==> src/rtl/ex_operand_stage_if.sv <==
// ex_operand_stage_if: ID-to-EX bundle for ex_operand_stage.
// Carries the decoded ID fields in, and the ALU operands, EX controls and load-use flag out.
interface ex_operand_stage_if;
   logic        id_valid;
   logic [31:0] id_rs_data;
   logic [31:0] id_rt_data;
   logic [31:0] id_imm;
   logic [4:0]  id_rs;
   logic [4:0]  id_rt;
   logic [4:0]  id_rd;
   logic [1:0]  id_alu_op;
   logic [5:0]  id_funct;
   logic        id_alu_src;
   logic        id_reg_dst;
   logic        id_reg_write;
   logic        id_mem_read;
   logic        id_mem_write;
   logic        id_mem_to_reg;

   logic [31:0] data1;
   logic [31:0] data2;
   logic [3:0]  ALU_control;
   logic [31:0] ex_store_data;
   logic [4:0]  ex_write_reg;
   logic        ex_valid;
   logic        ex_reg_write;
   logic        ex_mem_read;
   logic        ex_mem_write;
   logic        ex_mem_to_reg;
   logic        load_use_stall;

   modport master (
      output id_valid, id_rs_data, id_rt_data, id_imm, id_rs, id_rt, id_rd,
             id_alu_op, id_funct, id_alu_src, id_reg_dst, id_reg_write,
             id_mem_read, id_mem_write, id_mem_to_reg,
      input  data1, data2, ALU_control, ex_store_data, ex_write_reg, ex_valid,
             ex_reg_write, ex_mem_read, ex_mem_write, ex_mem_to_reg, load_use_stall
   );

   modport slave (
      input  id_valid, id_rs_data, id_rt_data, id_imm, id_rs, id_rt, id_rd,
             id_alu_op, id_funct, id_alu_src, id_reg_dst, id_reg_write,
             id_mem_read, id_mem_write, id_mem_to_reg,
      output data1, data2, ALU_control, ex_store_data, ex_write_reg, ex_valid,
             ex_reg_write, ex_mem_read, ex_mem_write, ex_mem_to_reg, load_use_stall
   );
endinterface

==> src/rtl/ex_operand_stage.sv <==
// ex_operand_stage: ID/EX register, ALU-control decode, operand forwarding and load-use detection.
// Define FORWARDING_EN for EX/MEM and MEM/WB forwarding; without it any EX write dependency stalls.
module ex_operand_stage (
   input  logic              clk,
   input  logic              rst,
   ex_operand_stage_if.slave bus,
   input  logic              hold,
   input  logic              flush,
   input  logic              exmem_reg_write,
   input  logic [4:0]        exmem_rd,
   input  logic [31:0]       exmem_result,
   input  logic              memwb_reg_write,
   input  logic [4:0]        memwb_rd,
   input  logic [31:0]       memwb_result
);

   typedef struct packed {
      logic        valid;
      logic [31:0] rs_data;
      logic [31:0] rt_data;
      logic [31:0] imm;
      logic [4:0]  rs;
      logic [4:0]  rt;
      logic [4:0]  write_reg;
      logic [3:0]  alu_ctrl;
      logic        alu_src;
      logic        reg_write;
      logic        mem_read;
      logic        mem_write;
      logic        mem_to_reg;
   } stage_t;

   stage_t      stage_q;
   stage_t      stage_d;
   logic [3:0]  alu_ctrl_dec;
   logic [31:0] fwd_a;
   logic [31:0] fwd_b;
   logic        hazard_match;
   logic        load_use;

   always_comb begin
      alu_ctrl_dec = 4'b1111;
      case (bus.id_alu_op)
         2'b00: alu_ctrl_dec = 4'b0010;
         2'b01: alu_ctrl_dec = 4'b0110;
         2'b11: alu_ctrl_dec = 4'b0001;
         default: begin
            case (bus.id_funct)
               6'b100000: alu_ctrl_dec = 4'b0010;
               6'b100010: alu_ctrl_dec = 4'b0110;
               6'b100100: alu_ctrl_dec = 4'b0000;
               6'b100101: alu_ctrl_dec = 4'b0001;
               6'b101010: alu_ctrl_dec = 4'b0111;
               6'b100111: alu_ctrl_dec = 4'b1100;
               default:   alu_ctrl_dec = 4'b1111;
            endcase
         end
      endcase
   end

   assign hazard_match = bus.id_valid && stage_q.valid && (stage_q.write_reg != 5'd0) &&
                         ((stage_q.write_reg == bus.id_rs) || (stage_q.write_reg == bus.id_rt));

`ifdef FORWARDING_EN
   assign load_use = hazard_match && stage_q.mem_read;

   // EX/MEM is the younger result, so it wins over MEM/WB; register 0 never forwards.
   always_comb begin
      fwd_a = stage_q.rs_data;
      if (exmem_reg_write && (exmem_rd != 5'd0) && (exmem_rd == stage_q.rs))
         fwd_a = exmem_result;
      else if (memwb_reg_write && (memwb_rd != 5'd0) && (memwb_rd == stage_q.rs))
         fwd_a = memwb_result;

      fwd_b = stage_q.rt_data;
      if (exmem_reg_write && (exmem_rd != 5'd0) && (exmem_rd == stage_q.rt))
         fwd_b = exmem_result;
      else if (memwb_reg_write && (memwb_rd != 5'd0) && (memwb_rd == stage_q.rt))
         fwd_b = memwb_result;
   end
`else
   logic unused_fwd;

   assign load_use   = hazard_match && stage_q.reg_write;
   assign fwd_a      = stage_q.rs_data;
   assign fwd_b      = stage_q.rt_data;
   assign unused_fwd = ^{exmem_reg_write, exmem_rd, exmem_result,
                         memwb_reg_write, memwb_rd, memwb_result,
                         stage_q.rs, stage_q.rt};
`endif

   // A non-valid ID slot still moves through, but can never write or touch memory.
   always_comb begin
      stage_d = stage_q;
      if (!hold) begin
         if (flush || load_use) begin
            stage_d = '0;
         end else begin
            stage_d.valid      = bus.id_valid;
            stage_d.rs_data    = bus.id_rs_data;
            stage_d.rt_data    = bus.id_rt_data;
            stage_d.imm        = bus.id_imm;
            stage_d.rs         = bus.id_rs;
            stage_d.rt         = bus.id_rt;
            stage_d.write_reg  = bus.id_reg_dst ? bus.id_rd : bus.id_rt;
            stage_d.alu_ctrl   = alu_ctrl_dec;
            stage_d.alu_src    = bus.id_alu_src;
            stage_d.reg_write  = bus.id_valid && bus.id_reg_write;
            stage_d.mem_read   = bus.id_valid && bus.id_mem_read;
            stage_d.mem_write  = bus.id_valid && bus.id_mem_write;
            stage_d.mem_to_reg = bus.id_valid && bus.id_mem_to_reg;
         end
      end
   end

   always_ff @(posedge clk) begin
      if (rst)
         stage_q <= '0;
      else
         stage_q <= stage_d;
   end

   assign bus.data1          = fwd_a;
   assign bus.data2          = stage_q.alu_src ? stage_q.imm : fwd_b;
   assign bus.ex_store_data  = fwd_b;
   assign bus.ALU_control    = stage_q.alu_ctrl;
   assign bus.ex_write_reg   = stage_q.write_reg;
   assign bus.ex_valid       = stage_q.valid;
   assign bus.ex_reg_write   = stage_q.reg_write;
   assign bus.ex_mem_read    = stage_q.mem_read;
   assign bus.ex_mem_write   = stage_q.mem_write;
   assign bus.ex_mem_to_reg  = stage_q.mem_to_reg;
   assign bus.load_use_stall = load_use;

endmodule

==> src/flat_wrapper.sv <==
// flat-port wrapper written by rule: the top's interface ports become plain ports
module ex_operand_stage_flat 
  (clk, rst, hold, flush, exmem_reg_write, exmem_rd, exmem_result, memwb_reg_write, memwb_rd, memwb_result, bus_id_valid, bus_id_rs_data, bus_id_rt_data, bus_id_imm, bus_id_rs, bus_id_rt, bus_id_rd, bus_id_alu_op, bus_id_funct, bus_id_alu_src, bus_id_reg_dst, bus_id_reg_write, bus_id_mem_read, bus_id_mem_write, bus_id_mem_to_reg, bus_data1, bus_data2, bus_ALU_control, bus_ex_store_data, bus_ex_write_reg, bus_ex_valid, bus_ex_reg_write, bus_ex_mem_read, bus_ex_mem_write, bus_ex_mem_to_reg, bus_load_use_stall);
  ex_operand_stage_if bus_i ();
  input  logic clk;
  input  logic rst;
  input  logic hold;
  input  logic flush;
  input  logic exmem_reg_write;
  input  logic [4:0] exmem_rd;
  input  logic [31:0] exmem_result;
  input  logic memwb_reg_write;
  input  logic [4:0] memwb_rd;
  input  logic [31:0] memwb_result;
  input wire logic [$bits(bus_i.id_valid)-1:0] bus_id_valid;
  input wire logic [$bits(bus_i.id_rs_data)-1:0] bus_id_rs_data;
  input wire logic [$bits(bus_i.id_rt_data)-1:0] bus_id_rt_data;
  input wire logic [$bits(bus_i.id_imm)-1:0] bus_id_imm;
  input wire logic [$bits(bus_i.id_rs)-1:0] bus_id_rs;
  input wire logic [$bits(bus_i.id_rt)-1:0] bus_id_rt;
  input wire logic [$bits(bus_i.id_rd)-1:0] bus_id_rd;
  input wire logic [$bits(bus_i.id_alu_op)-1:0] bus_id_alu_op;
  input wire logic [$bits(bus_i.id_funct)-1:0] bus_id_funct;
  input wire logic [$bits(bus_i.id_alu_src)-1:0] bus_id_alu_src;
  input wire logic [$bits(bus_i.id_reg_dst)-1:0] bus_id_reg_dst;
  input wire logic [$bits(bus_i.id_reg_write)-1:0] bus_id_reg_write;
  input wire logic [$bits(bus_i.id_mem_read)-1:0] bus_id_mem_read;
  input wire logic [$bits(bus_i.id_mem_write)-1:0] bus_id_mem_write;
  input wire logic [$bits(bus_i.id_mem_to_reg)-1:0] bus_id_mem_to_reg;
  output wire logic [$bits(bus_i.data1)-1:0] bus_data1;
  output wire logic [$bits(bus_i.data2)-1:0] bus_data2;
  output wire logic [$bits(bus_i.ALU_control)-1:0] bus_ALU_control;
  output wire logic [$bits(bus_i.ex_store_data)-1:0] bus_ex_store_data;
  output wire logic [$bits(bus_i.ex_write_reg)-1:0] bus_ex_write_reg;
  output wire logic [$bits(bus_i.ex_valid)-1:0] bus_ex_valid;
  output wire logic [$bits(bus_i.ex_reg_write)-1:0] bus_ex_reg_write;
  output wire logic [$bits(bus_i.ex_mem_read)-1:0] bus_ex_mem_read;
  output wire logic [$bits(bus_i.ex_mem_write)-1:0] bus_ex_mem_write;
  output wire logic [$bits(bus_i.ex_mem_to_reg)-1:0] bus_ex_mem_to_reg;
  output wire logic [$bits(bus_i.load_use_stall)-1:0] bus_load_use_stall;
  assign bus_i.id_valid = bus_id_valid;
  assign bus_i.id_rs_data = bus_id_rs_data;
  assign bus_i.id_rt_data = bus_id_rt_data;
  assign bus_i.id_imm = bus_id_imm;
  assign bus_i.id_rs = bus_id_rs;
  assign bus_i.id_rt = bus_id_rt;
  assign bus_i.id_rd = bus_id_rd;
  assign bus_i.id_alu_op = bus_id_alu_op;
  assign bus_i.id_funct = bus_id_funct;
  assign bus_i.id_alu_src = bus_id_alu_src;
  assign bus_i.id_reg_dst = bus_id_reg_dst;
  assign bus_i.id_reg_write = bus_id_reg_write;
  assign bus_i.id_mem_read = bus_id_mem_read;
  assign bus_i.id_mem_write = bus_id_mem_write;
  assign bus_i.id_mem_to_reg = bus_id_mem_to_reg;
  assign bus_data1 = bus_i.data1;
  assign bus_data2 = bus_i.data2;
  assign bus_ALU_control = bus_i.ALU_control;
  assign bus_ex_store_data = bus_i.ex_store_data;
  assign bus_ex_write_reg = bus_i.ex_write_reg;
  assign bus_ex_valid = bus_i.ex_valid;
  assign bus_ex_reg_write = bus_i.ex_reg_write;
  assign bus_ex_mem_read = bus_i.ex_mem_read;
  assign bus_ex_mem_write = bus_i.ex_mem_write;
  assign bus_ex_mem_to_reg = bus_i.ex_mem_to_reg;
  assign bus_load_use_stall = bus_i.load_use_stall;
  ex_operand_stage u_core (.clk(clk), .rst(rst), .bus(bus_i), .hold(hold), .flush(flush), .exmem_reg_write(exmem_reg_write), .exmem_rd(exmem_rd), .exmem_result(exmem_result), .memwb_reg_write(memwb_reg_write), .memwb_rd(memwb_rd), .memwb_result(memwb_result));
endmodule
==> config.mk <==
export PLATFORM = ihp-sg13g2
export DESIGN_NAME = ex_operand_stage_flat
export DESIGN_NICKNAME = d
export VERILOG_FILES = /design/src/rtl/ex_operand_stage_if.sv /design/src/rtl/ex_operand_stage.sv /design/src/flat_wrapper.sv
export SDC_FILE = /design/constraint.sdc
export NUM_CORES = 1
export LEC_CHECK = 0
export BUFFER_PORTS_ARGS = -buffer_cell sg13g2_buf_2
export CAP_MARGIN = 20
export CORE_UTILIZATION = 54
export CTS_CLUSTER_DIAMETER = 40
export DETAILED_ROUTE_END_ITERATION = 10
export PLACE_DENSITY = 0.85
export REMOVE_ABC_BUFFERS = 1
export SETUP_SLACK_MARGIN = 0.15
export SLEW_MARGIN = 0
export SYNTH_ARGS = -nofsm -noshare
export SYNTH_HDL_FRONTEND = slang
export SYNTH_SLANG_ARGS = --single-unit
==> constraint.sdc <==
create_clock -name clk -period 3.2 [get_ports clk]
set_clock_uncertainty 0.05 [all_clocks]
set_input_delay 0.16 -clock clk [delete_from_list [all_inputs] [get_ports clk]]
set_output_delay 0.16 -clock clk [all_outputs]
set_load 0.02 [all_outputs]
# After elaboration in Yosys (flattened, before gate mapping)
# Index checks and enable logic that the tools add are counted.
classes:
  n_eq_ne: 10
  n_mux: 5
  n_reduce_logical: 12
ops:
  columns: ["operator", "count"]
  rows:
  - ["$mux 121", 1]
  - ["$eq 6x6->1 const B", 6]
  - ["$mux 32", 1]
  - ["$pmux 4 s6", 1]
  - ["$pmux 4 s3", 1]
  - ["$eq 5x5->1", 2]
  - ["$logic_and 1x1->1", 8]
  - ["$mux 5", 1]
  - ["$reduce_bool 5->1", 1]
  - ["$eq 2x1->1 const B", 1]
  - ["$eq 2x2->1 const B", 1]
  - ["$logic_not 2->1", 1]
  - ["$logic_or 1x1->1", 2]
totals:
  register_bits: 111
  input_bits: 206
  output_inout_bits: 111
  wordCells: 38

# Logic depth before layout (Yosys ltp)
# Gate-level depths: netlist of the first run.
logic_depth:
  ltp_word: 6
  mapped_depth: 9
  mapped_depth_nobuf: 5

# Worst setup path before layout of the first run
# OpenSTA, ideal clock, no wires.
synth_timing:
  path_type: "register to register"
  start: "register u_core.stage_q, in the netlist u_core.bus.ex_write_reg[1]"
  end: "register u_core.stage_q, in the netlist u_core.bus.ex_store_data[13]"
  setup_time_ns: 0.128
  arrival_time_ns: 0.963
  t_required_ns: 3.022
  setup_slack_ns: 2.059
  stages_incl_launch_ff: 10
  path_buffers: 4
  period_less_slack_ns: 1.141
  cell_sequence: "dfrbpq_1 xor2_1 nor3_2 a22oi_1 buf_4 nor2_2 buf_8 buf_16 buf_16 o21ai_1"
synth_via:
  elab_chain_cells: 6
synth_rtl:
  columns: ["item", "line_no", "rtl"]
  rows:
  - ["start, declared", "ex_operand_stage.sv:33", "stage_t stage_q;"]
  - ["start signal, assigned", "ex_operand_stage.sv:120", "stage_q <= stage_d;"]
  - ["$eq 5x5->1 or $reduce_bool 5->1 (tied branches)", "ex_operand_stage.sv:62, ex_operand_stage.sv:61", null]
  - ["$logic_or 1x1->1 or $logic_and 1x1->1 (tied branches)", "ex_operand_stage.sv:62, ex_operand_stage.sv:61", null]
  - ["$logic_and 1x1->1 *", "ex_operand_stage.sv:61", "assign hazard_match = bus.id_valid && stage_q.valid && (stage_q.write_reg != 5'd0) &&"]
  - ["$logic_and 1x1->1 *", "ex_operand_stage.sv:84", "assign load_use = hazard_match && stage_q.reg_write;"]
  - ["$logic_or 1x1->1 *", "ex_operand_stage.sv:96", "if (flush || load_use) begin"]
  - ["$mux 121 *", "ex_operand_stage.sv:96", null]
# Mark *: on every way between the ends. The rest lies on a longest branch, timed or not.
# A chain may end at the register's enable or synchronous reset.

# Worst setup path after layout of the first run
layout_timing:
  start: "register u_core.stage_q, in the netlist u_core.bus.ex_write_reg[3]"
  end: "output port bus_load_use_stall"
layout_via:
  elab_chain_cells: 4
layout_rtl:
  columns: ["item", "line_no", "rtl"]
  rows:
  - ["$eq 5x5->1 or $reduce_bool 5->1 (tied branches)", "ex_operand_stage.sv:62, ex_operand_stage.sv:61", null]
  - ["$logic_or 1x1->1 or $logic_and 1x1->1 (tied branches)", "ex_operand_stage.sv:62, ex_operand_stage.sv:61", null]
  - ["$logic_and 1x1->1 *", "ex_operand_stage.sv:61", null]
  - ["$logic_and 1x1->1 *", "ex_operand_stage.sv:84", null]
  - ["end, declared", "flat_wrapper.sv:40", "output wire logic [$bits(bus_i.load_use_stall)-1:0] bus_load_use_stall;"]
# Marked as above.

==> flow_metrics.py, run 1 <==
metrics = {
    "critical_path": {
        "rrSetupSlack_ns": 1.32,
        "startpoint_type": "flop",
        "crit_slowest_cell": "dfrbpq_1",
        "crit_type": "reg -> out",
        "r2r-end": "u_core.bus.ex_store_data[4]",
        "worstRegToRegCells": 8,
        "cp.required_ns": 2.99,
        "arrival_ns": 1.73,
        "r2r-start": "u_core.bus.ex_write_reg[3]",
        "cp_max_fo": 7,
        "crit_top_cell": "buf_1",
        "critPathMaxStageDelay_ns": 0.28,
        "worstSetupEndpointType": "primary output",
        "crit_chain": "nor4_2 -> nand2b_1 -> nand4_1 -> nor2_2 -> buf_1 -> buf_1 -> buf_2",
    },
    "synthesis": {
        "synth_cell_types": 27,
        "seq_area_frac_synth_pct": 46.4,
        "ys_ff_latch": 111,
        "synth_area_leader_cell": "dfrbpq_1",
        "synth_area_leaders": "dfrbpq_1 46%, nand3b_1 22%, o21ai_1 8.7%, buf_1 7.4%, mux2_1 5.7%",
        "synth_top_area_share_pct": 46.4,
        "yosys_warnings": 1,
        "postSynthAreaPerCell_um2": 17.5,
        "synthCells": 670,
        "syn_area_um2": 11700,
        "synth_flop_cell": "dfrbpq_1",
    },
    "place": {
        "gp_congestion": 0.584,
        "io_buffers": 240,
        "hpwl_um": 20500,
    },
    "finish": {
        "final_common_cell": "buf_2",
        "nets": 1277,
        "area_delta_synth_final_pct": 37.5,
        "largest-register": "u_core.stage_q",
        "largest_register_ffs": 33,
        "n_antenna_cell": 0,
        "layout_common_cells": "240 x buf_2, 205 x nand3b_1, 113 x o21ai_1",
        "layout-drive-gt1-share_pct": 24.5,
    },
    "detailed_routing": {
        "totalWireLength_um": 29200,
        "via_per_inst": 5.56,
        "drt_iter0_markers": 422,
        "first_pass_iters": 4,
        "vias": 5948,
        "drc": 0,
        "ant_nets": 0,
        "wire_per_inst_um": 27.3,
    },
    "sta": {
        "slew_viol_final": 0,
        "period_share_pct": 60.6,
        "period_minus_slack_ns": 1.94,
        "drv_fanout": 1,
        "setup_tns_ns": 0,
        "worst_pin_slew_ns": 0.474,
        "hold_viol_final": 0,
        "rsz0062_at_grt": "no",
        "finalSetupViolCount": 0,
        "max_clock_freq_mhz": 515,
        "max_slew_margin_pct": 81.1,
    },
    "clocking": {
        "cts.path.max_buffers": 2,
        "clockRootBuffer": "buf_8",
        "cts_setup_buffers": 0,
        "worstSkewPairLatency_ns": 0.29,
        "clk_pin_slew_ns": 0.03,
        "cts_buffers": 17,
        "htree_levels": 4,
        "cts_sinks": 111,
        "cts_tree": "done",
    },
    "worst_hold_path": {
        "hold_depth": 3,
        "holdCritStartpoint": "bus_id_imm[20]",
        "hold_path_class": "in -> reg",
        "holdPathEnd": "u_core.stage_q[44]",
    },
    "die": {
        "die_h_um": 182,
        "core_um2": 21100,
        "die-area_um2": 33200,
        "tap_cells": 0,
        "die_w_um": 182,
        "rows": 38,
        "ios": 317,
        "initial_utilization_pct": 55.5,
    },
    "grt": {
        "first_global_vias": 5987,
        "antenna_found_initial": 0,
        "grt_max_degree": 17,
        "gr-total-overflow": 0,
        "grt_pass1_wl_um": 43400,
        "grt_usage_pct": 11.5,
    },
    "power_and_ir_drop": {
        "power_density_nw_per_um2": 216,
        "leakage_nw": 444,
        "total_power_w": 0.00348,
        "ir_worst_vdd_mv": 6.36,
    },
    "flow_run": {
        "max-cap-violations": 0,
    },
    "outcome": {
        "violations": "max-fanout violations",
        "run_status": "complete, but fails checks",
    },
}
==> worst max path at each step <==
stage | from | to
2_1_floorplan | hold | u_core.bus.data1[0]
3_3_place_gp | u_core.bus.ex_write_reg[2] | u_core.stage_q[50]
3_5_place_dp | u_core.bus.ex_write_reg[3] | u_core.stage_q[50]
4_1_cts | u_core.bus.ex_write_reg[3] | bus_load_use_stall
5_1_grt | u_core.bus.ex_write_reg[1] | bus_load_use_stall
6_report | u_core.bus.ex_write_reg[3] | bus_load_use_stall
==> metal layers <==
| layer | wire length (um) | vias up | part of all wire (%) | track usage [%] |
|---|---|---|---|---|
| Metal5 | 6 | - | 0.021 | 0 |
| Metal3 | 12300 | 163 | 42 | 16.7 |
| Metal2 | 15900 | 2719 | 54 | 30.3 |
| Metal4 | 1090 | 2 | 3.7 | 0.365 |
| Metal1 | - | 3064 | - | - |
==> critical path, delay by kind of cell, from the launching register on <==
kind	cells	cell delay, ns
simple gates	4	0.65
buf+inv	3	0.51
flops	1	0.28
==> stage by stage <==
step | setup slack [ns] | hold WS (ns) | instance area (um^2) | utilization [%] | instances
floorplan | 0.656 | 0.163 | 11200 | - | 639
global placement | 1.34 | 0.230 | 14000 | 66.4 | 970
detailed placement | 1.32 | 0.236 | 14000 | 66.4 | 970
CTS | 1.21 | 0.000795 | 16100 | 76.3 | 1069
global route | 1.09 | 0.00321 | 16100 | 76.4 | 1070
finish | 1.26 | 0.00860 | 16100 | 76.4 | 1070
==> power breakdown <==
part	internal, W	switching (W)
sequential	0.00194	0.0000247
clock	0.000749	0.000384
combinational	0.000213	0.000173
==> cell families (layout without fill, tap and decap cells) <==
| group | count (synthesis) | count (layout) | share of synthesized area (%) |
|---|---|---|---|
| compound gates | 118 | 118 | 9.15 |
| xor+xnor | 11 | 11 | 1.36 |
| buf+inv | 142 | 432 | 11.5 |
| flops | 111 | 111 | 46.4 |
| mux | 37 | 37 | 5.73 |
| other cells | 1 | 111 | 0.0619 |
| simple gates | 250 | 250 | 25.8 |
==> final cells by class <==
cell class / instances / area, um^2
clock buffer: 17 / 749
clock inverter: 1 / 5.44
fill: 876 / 4990
inverter: 1 / 5.44
multi-input combinational: 416 / 4930
sequential: 111 / 5440
tie: 111 / 806
timing repair buffer: 413 / 4180
==> synthesized netlist by cell type (all sizes together), types with 2 or more instances <==
master and n:
buf 141, a21oi 4, xor2 10, nand2b 5
nand2 13, nor4 3, nor3 3, nand3b 205
o21ai 113, nand3 2, mux2 37, dfrbpq 111
and2 4, nor2b 7, nor2 6
==> timing repair <==
action | in CTS | in global routing
hold buffers | 81 | 1
endpoints found under the setup margin | 0 | 0
resized for setup | 0 | 0
hold endpoints to repair | 81 | 1
(Power assumes the default switching activity.)
==> inputs of run 2 (changes only) <==
--- a/config.mk
+++ b/config.mk
@@ -7,10 +7,10 @@
 export LEC_CHECK = 0
 export BUFFER_PORTS_ARGS = -buffer_cell sg13g2_buf_2
 export CAP_MARGIN = 20
-export CORE_UTILIZATION = 54
+export CORE_UTILIZATION = 45
 export CTS_CLUSTER_DIAMETER = 40
 export DETAILED_ROUTE_END_ITERATION = 10
-export PLACE_DENSITY = 0.85
+export PLACE_DENSITY = 0.75
 export REMOVE_ABC_BUFFERS = 1
 export SETUP_SLACK_MARGIN = 0.15
 export SLEW_MARGIN = 0
==> constraint.sdc (replaced) <==
create_clock -name clk -period 1.65 [get_ports clk]
set_clock_uncertainty 0.05 [all_clocks]
set_input_delay 0.0825 -clock clk [delete_from_list [all_inputs] [get_ports clk]]
set_output_delay 0.0825 -clock clk [all_outputs]
set_load 0.02 [all_outputs]
==> run 2 against run 1 <==
- the run still ends with max-fanout violations unresolved
- sequential share of layout area down 1.5 points
- sequential cell count unchanged
- clock-buffer cell count unchanged
- first-iteration DRC count down 14%
- wire length up 1.8%
- register-to-register slack worse by 1.2 ns
- final cell count up 5.1%
- utilization down 10 points
- global-route usage down 1.4 points
- via count up 2.6%
- combinational power up 110%
- critical endpoint is now u_core.bus.ex_reg_write
- largest power group unchanged
==> flow_metrics.py, run 2 (synthesized netlist as in run 1, its figures left out) <==
metrics = {
    "critical_path": {
        "critPathMaxStageDelay_ns": 0.21,
        "crit_path_start": "u_core.bus.ex_write_reg[2]",
        "cp_num_cells": 14,
        "r2r-start": "u_core.bus.ex_write_reg[2]",
        "crit_chain": "xor2_1 -> nor3_2 -> a22oi_1 -> buf_1 -> buf_1 -> buf_1 -> buf_1 -> buf_1 -> buf_2 -> buf_1 -> buf_2 -> buf_8 -> o21ai_1 -> a21oi_1",
        "cp.required_ns": 1.77,
        "cp_max_fo": 4,
        "crit_buf_inv": 9,
        "arrival_ns": 1.64,
        "worstSetupEndpointType": "flop",
        "r2r-end": "u_core.bus.ex_reg_write",
        "crit_slowest_cell": "dfrbpq_2",
        "rrSetupSlack_ns": 0.13,
        "crit_end": "u_core.bus.ex_reg_write",
        "crit_top_cell": "buf_1",
        "startpoint_type": "flop",
        "worstRegToRegCells": 14,
        "crit_family": "buffers and inverters",
        "crit_type": "reg -> reg",
    },
    "detailed_routing": {
        "metal3RoutedLength_um": 13200,
        "totalWireLength_um": 29800,
        "drc": 0,
        "metal4_length_um": 658,
        "wire_per_inst_um": 26.4,
        "drt_iter0_markers": 364,
        "wl_metal2_um": 15900,
        "ant_nets": 0,
        "vias": 6105,
        "first_pass_iters": 4,
        "via_per_inst": 5.43,
    },
    "sta": {
        "worst_slack_ns": 0.130,
        "drv_fanout": 1,
        "hold_viol_final": 0,
        "hold_ws_ns": 0.0149,
        "period_minus_slack_ns": 1.52,
        "max_slew_margin_pct": 90.6,
        "slew_viol_final": 0,
        "period_share_pct": 92.1,
        "rsz0062_at_grt": "yes",
        "max_clock_freq_mhz": 658,
        "finalSetupViolCount": 0,
        "worst_pin_slew_ns": 0.237,
    },
    "worst_hold_path": {
        "hold_path_class": "in -> reg",
        "holdCritStartpoint": "flush",
    },
    "clocking": {
        "cts_tree": "done",
        "cts_sinks": 111,
        "clockRootBuffer": "buf_8",
        "cts_buffers": 17,
        "worstSkewPairLatency_ns": 0.29,
        "clk_pin_slew_ns": 0.03,
        "htree_levels": 4,
        "cts.path.max_buffers": 2,
    },
    "finish": {
        "area_delta_synth_final_pct": 44.0,
        "layout_common_cells": "251 x buf_2, 205 x nand3b_1, 113 x o21ai_1",
        "largest_register_ffs": 33,
        "final_common_cell": "buf_2",
        "stdcell_count": 1125,
        "multi_input_area_um2": 4930,
        "nets": 1332,
        "regArea_um2": 5450,
        "n_antenna_cell": 0,
        "fillerInstances": 1183,
        "utilization_pct": 66.1,
        "largest-register": "u_core.stage_q",
        "layout-drive-gt1-share_pct": 25.3,
        "finish.instance_area_um2": 16900,
    },
    "grt": {
        "first_global_vias": 6444,
        "grt_util_metal2_pct": 25.5,
        "busiest_layer": "Metal2",
        "antenna_found_initial": 0,
        "gr-total-overflow": 0,
        "grt_pass1_wl_um": 44700,
        "use_metal4_pct": 0.0806,
        "metal3_usage_pct": 15.6,
        "grt_usage_pct": 10.0,
        "grt_max_degree": 17,
    },
    "flow_run": {
        "max-cap-violations": 0,
    },
    "outcome": {
        "violations": "max-fanout violations",
        "run_status": "complete, but fails checks",
    },
    "place": {
        "pre_cts_ws_ns": 0.165,
        "gp_congestion": 0.591,
        "placed_area_um2": 14200,
        "hpwl_um": 21300,
        "placed_cells": 986,
        "io_buffers": 240,
    },
    "die": {
        "rows": 42,
        "ios": 317,
        "die_h_um": 196,
        "die_w_um": 196,
        "tap_cells": 0,
        "die-area_um2": 38600,
        "core_um2": 25500,
        "initial_utilization_pct": 45.9,
    },
    "power_and_ir_drop": {
        "power_density_nw_per_um2": 404,
        "ir_worst_vdd_mv": 9.48,
        "leakage_nw": 688,
    },
}
## run 2: changes by cell type in the layout (fill, tap and decap cells not counted)
| cell | delta |
|---|---|
| buf_16 | +3 |
| dfrbpq_1 | -5 |
| buf_1 | +19 |
| buf_2 | +11 |
| buf_8 | +4 |
| dfrbpq_2 | +5 |
| dlygate4sd3_1 | +18 |
## run 2: worst min path at each step
stage / endpoint / slack [ns] / cells past startpoint
CTS: u_core.bus.ex_write_reg[0] / 0.005 / 4
global placement: u_core.bus.data1[21] / 0.21 / 3
floorplan: u_core.bus.ex_mem_read / 0.09 / 1
finish: u_core.bus.ex_write_reg[0] / 0.01 / 4
global route: u_core.bus.ex_write_reg[3] / 0.02 / 4
detailed placement: u_core.bus.data1[16] / 0.21 / 3
## run 2: layout make-up
type,count,area share (%)
tie cells,111,4.77
inverters,1,0.0322
repair buffers,468,29.3
multi-input cells,416,29.2
clock inverters,1,0.0322
flip-flops and latches,111,32.3
clock buffers,17,4.44
## run 2: layer usage
| metal | vias up | part of all wire [%] |
|---|---|---|
| Metal4 | 2 | 2.2 |
| Metal2 | 2815 | 53 |
| Metal3 | 109 | 44 |
| Metal5 | - | 0.047 |
| Metal1 | 3179 | - |
## run 2: power breakdown
group | internal (W) | total (W) | switching, W
Sequential | 0.00377 | 0.00381 | 0.0000468
Combinational | 0.000453 | 0.000799 | 0.000346
Clock | 0.00145 | 0.00220 | 0.000747
Total | 0.00567 | 0.00681 | 0.00114
## run 2: tightest hold or removal path, delay by kind of cell
kind | cells | cell delay [ns]
AOI/OAI and AO/OA | 1 | 0.05
and+or+nand+nor | 2 | 0.10
buffers and inverters | 1 | 0.10
## run 2: what timing repair did
item,CTS,global route
endpoints found under the hold margin,101,0
pin swaps,2,16
cloned,0,0
gates resized for setup,9,11
endpoints found under the setup margin,1,5
setup buffers,9,12
hold buffers,100,0
## run 2: stage by stage
stage	total power, W	TNS, ns
2_1_floorplan	0.00413	-85.90
3_3_place_gp	0.00445	0
3_5_place_dp	0.00446	0
4_1_cts	0.00683	0
5_1_grt	0.00701	0
6_report	0.00681	0
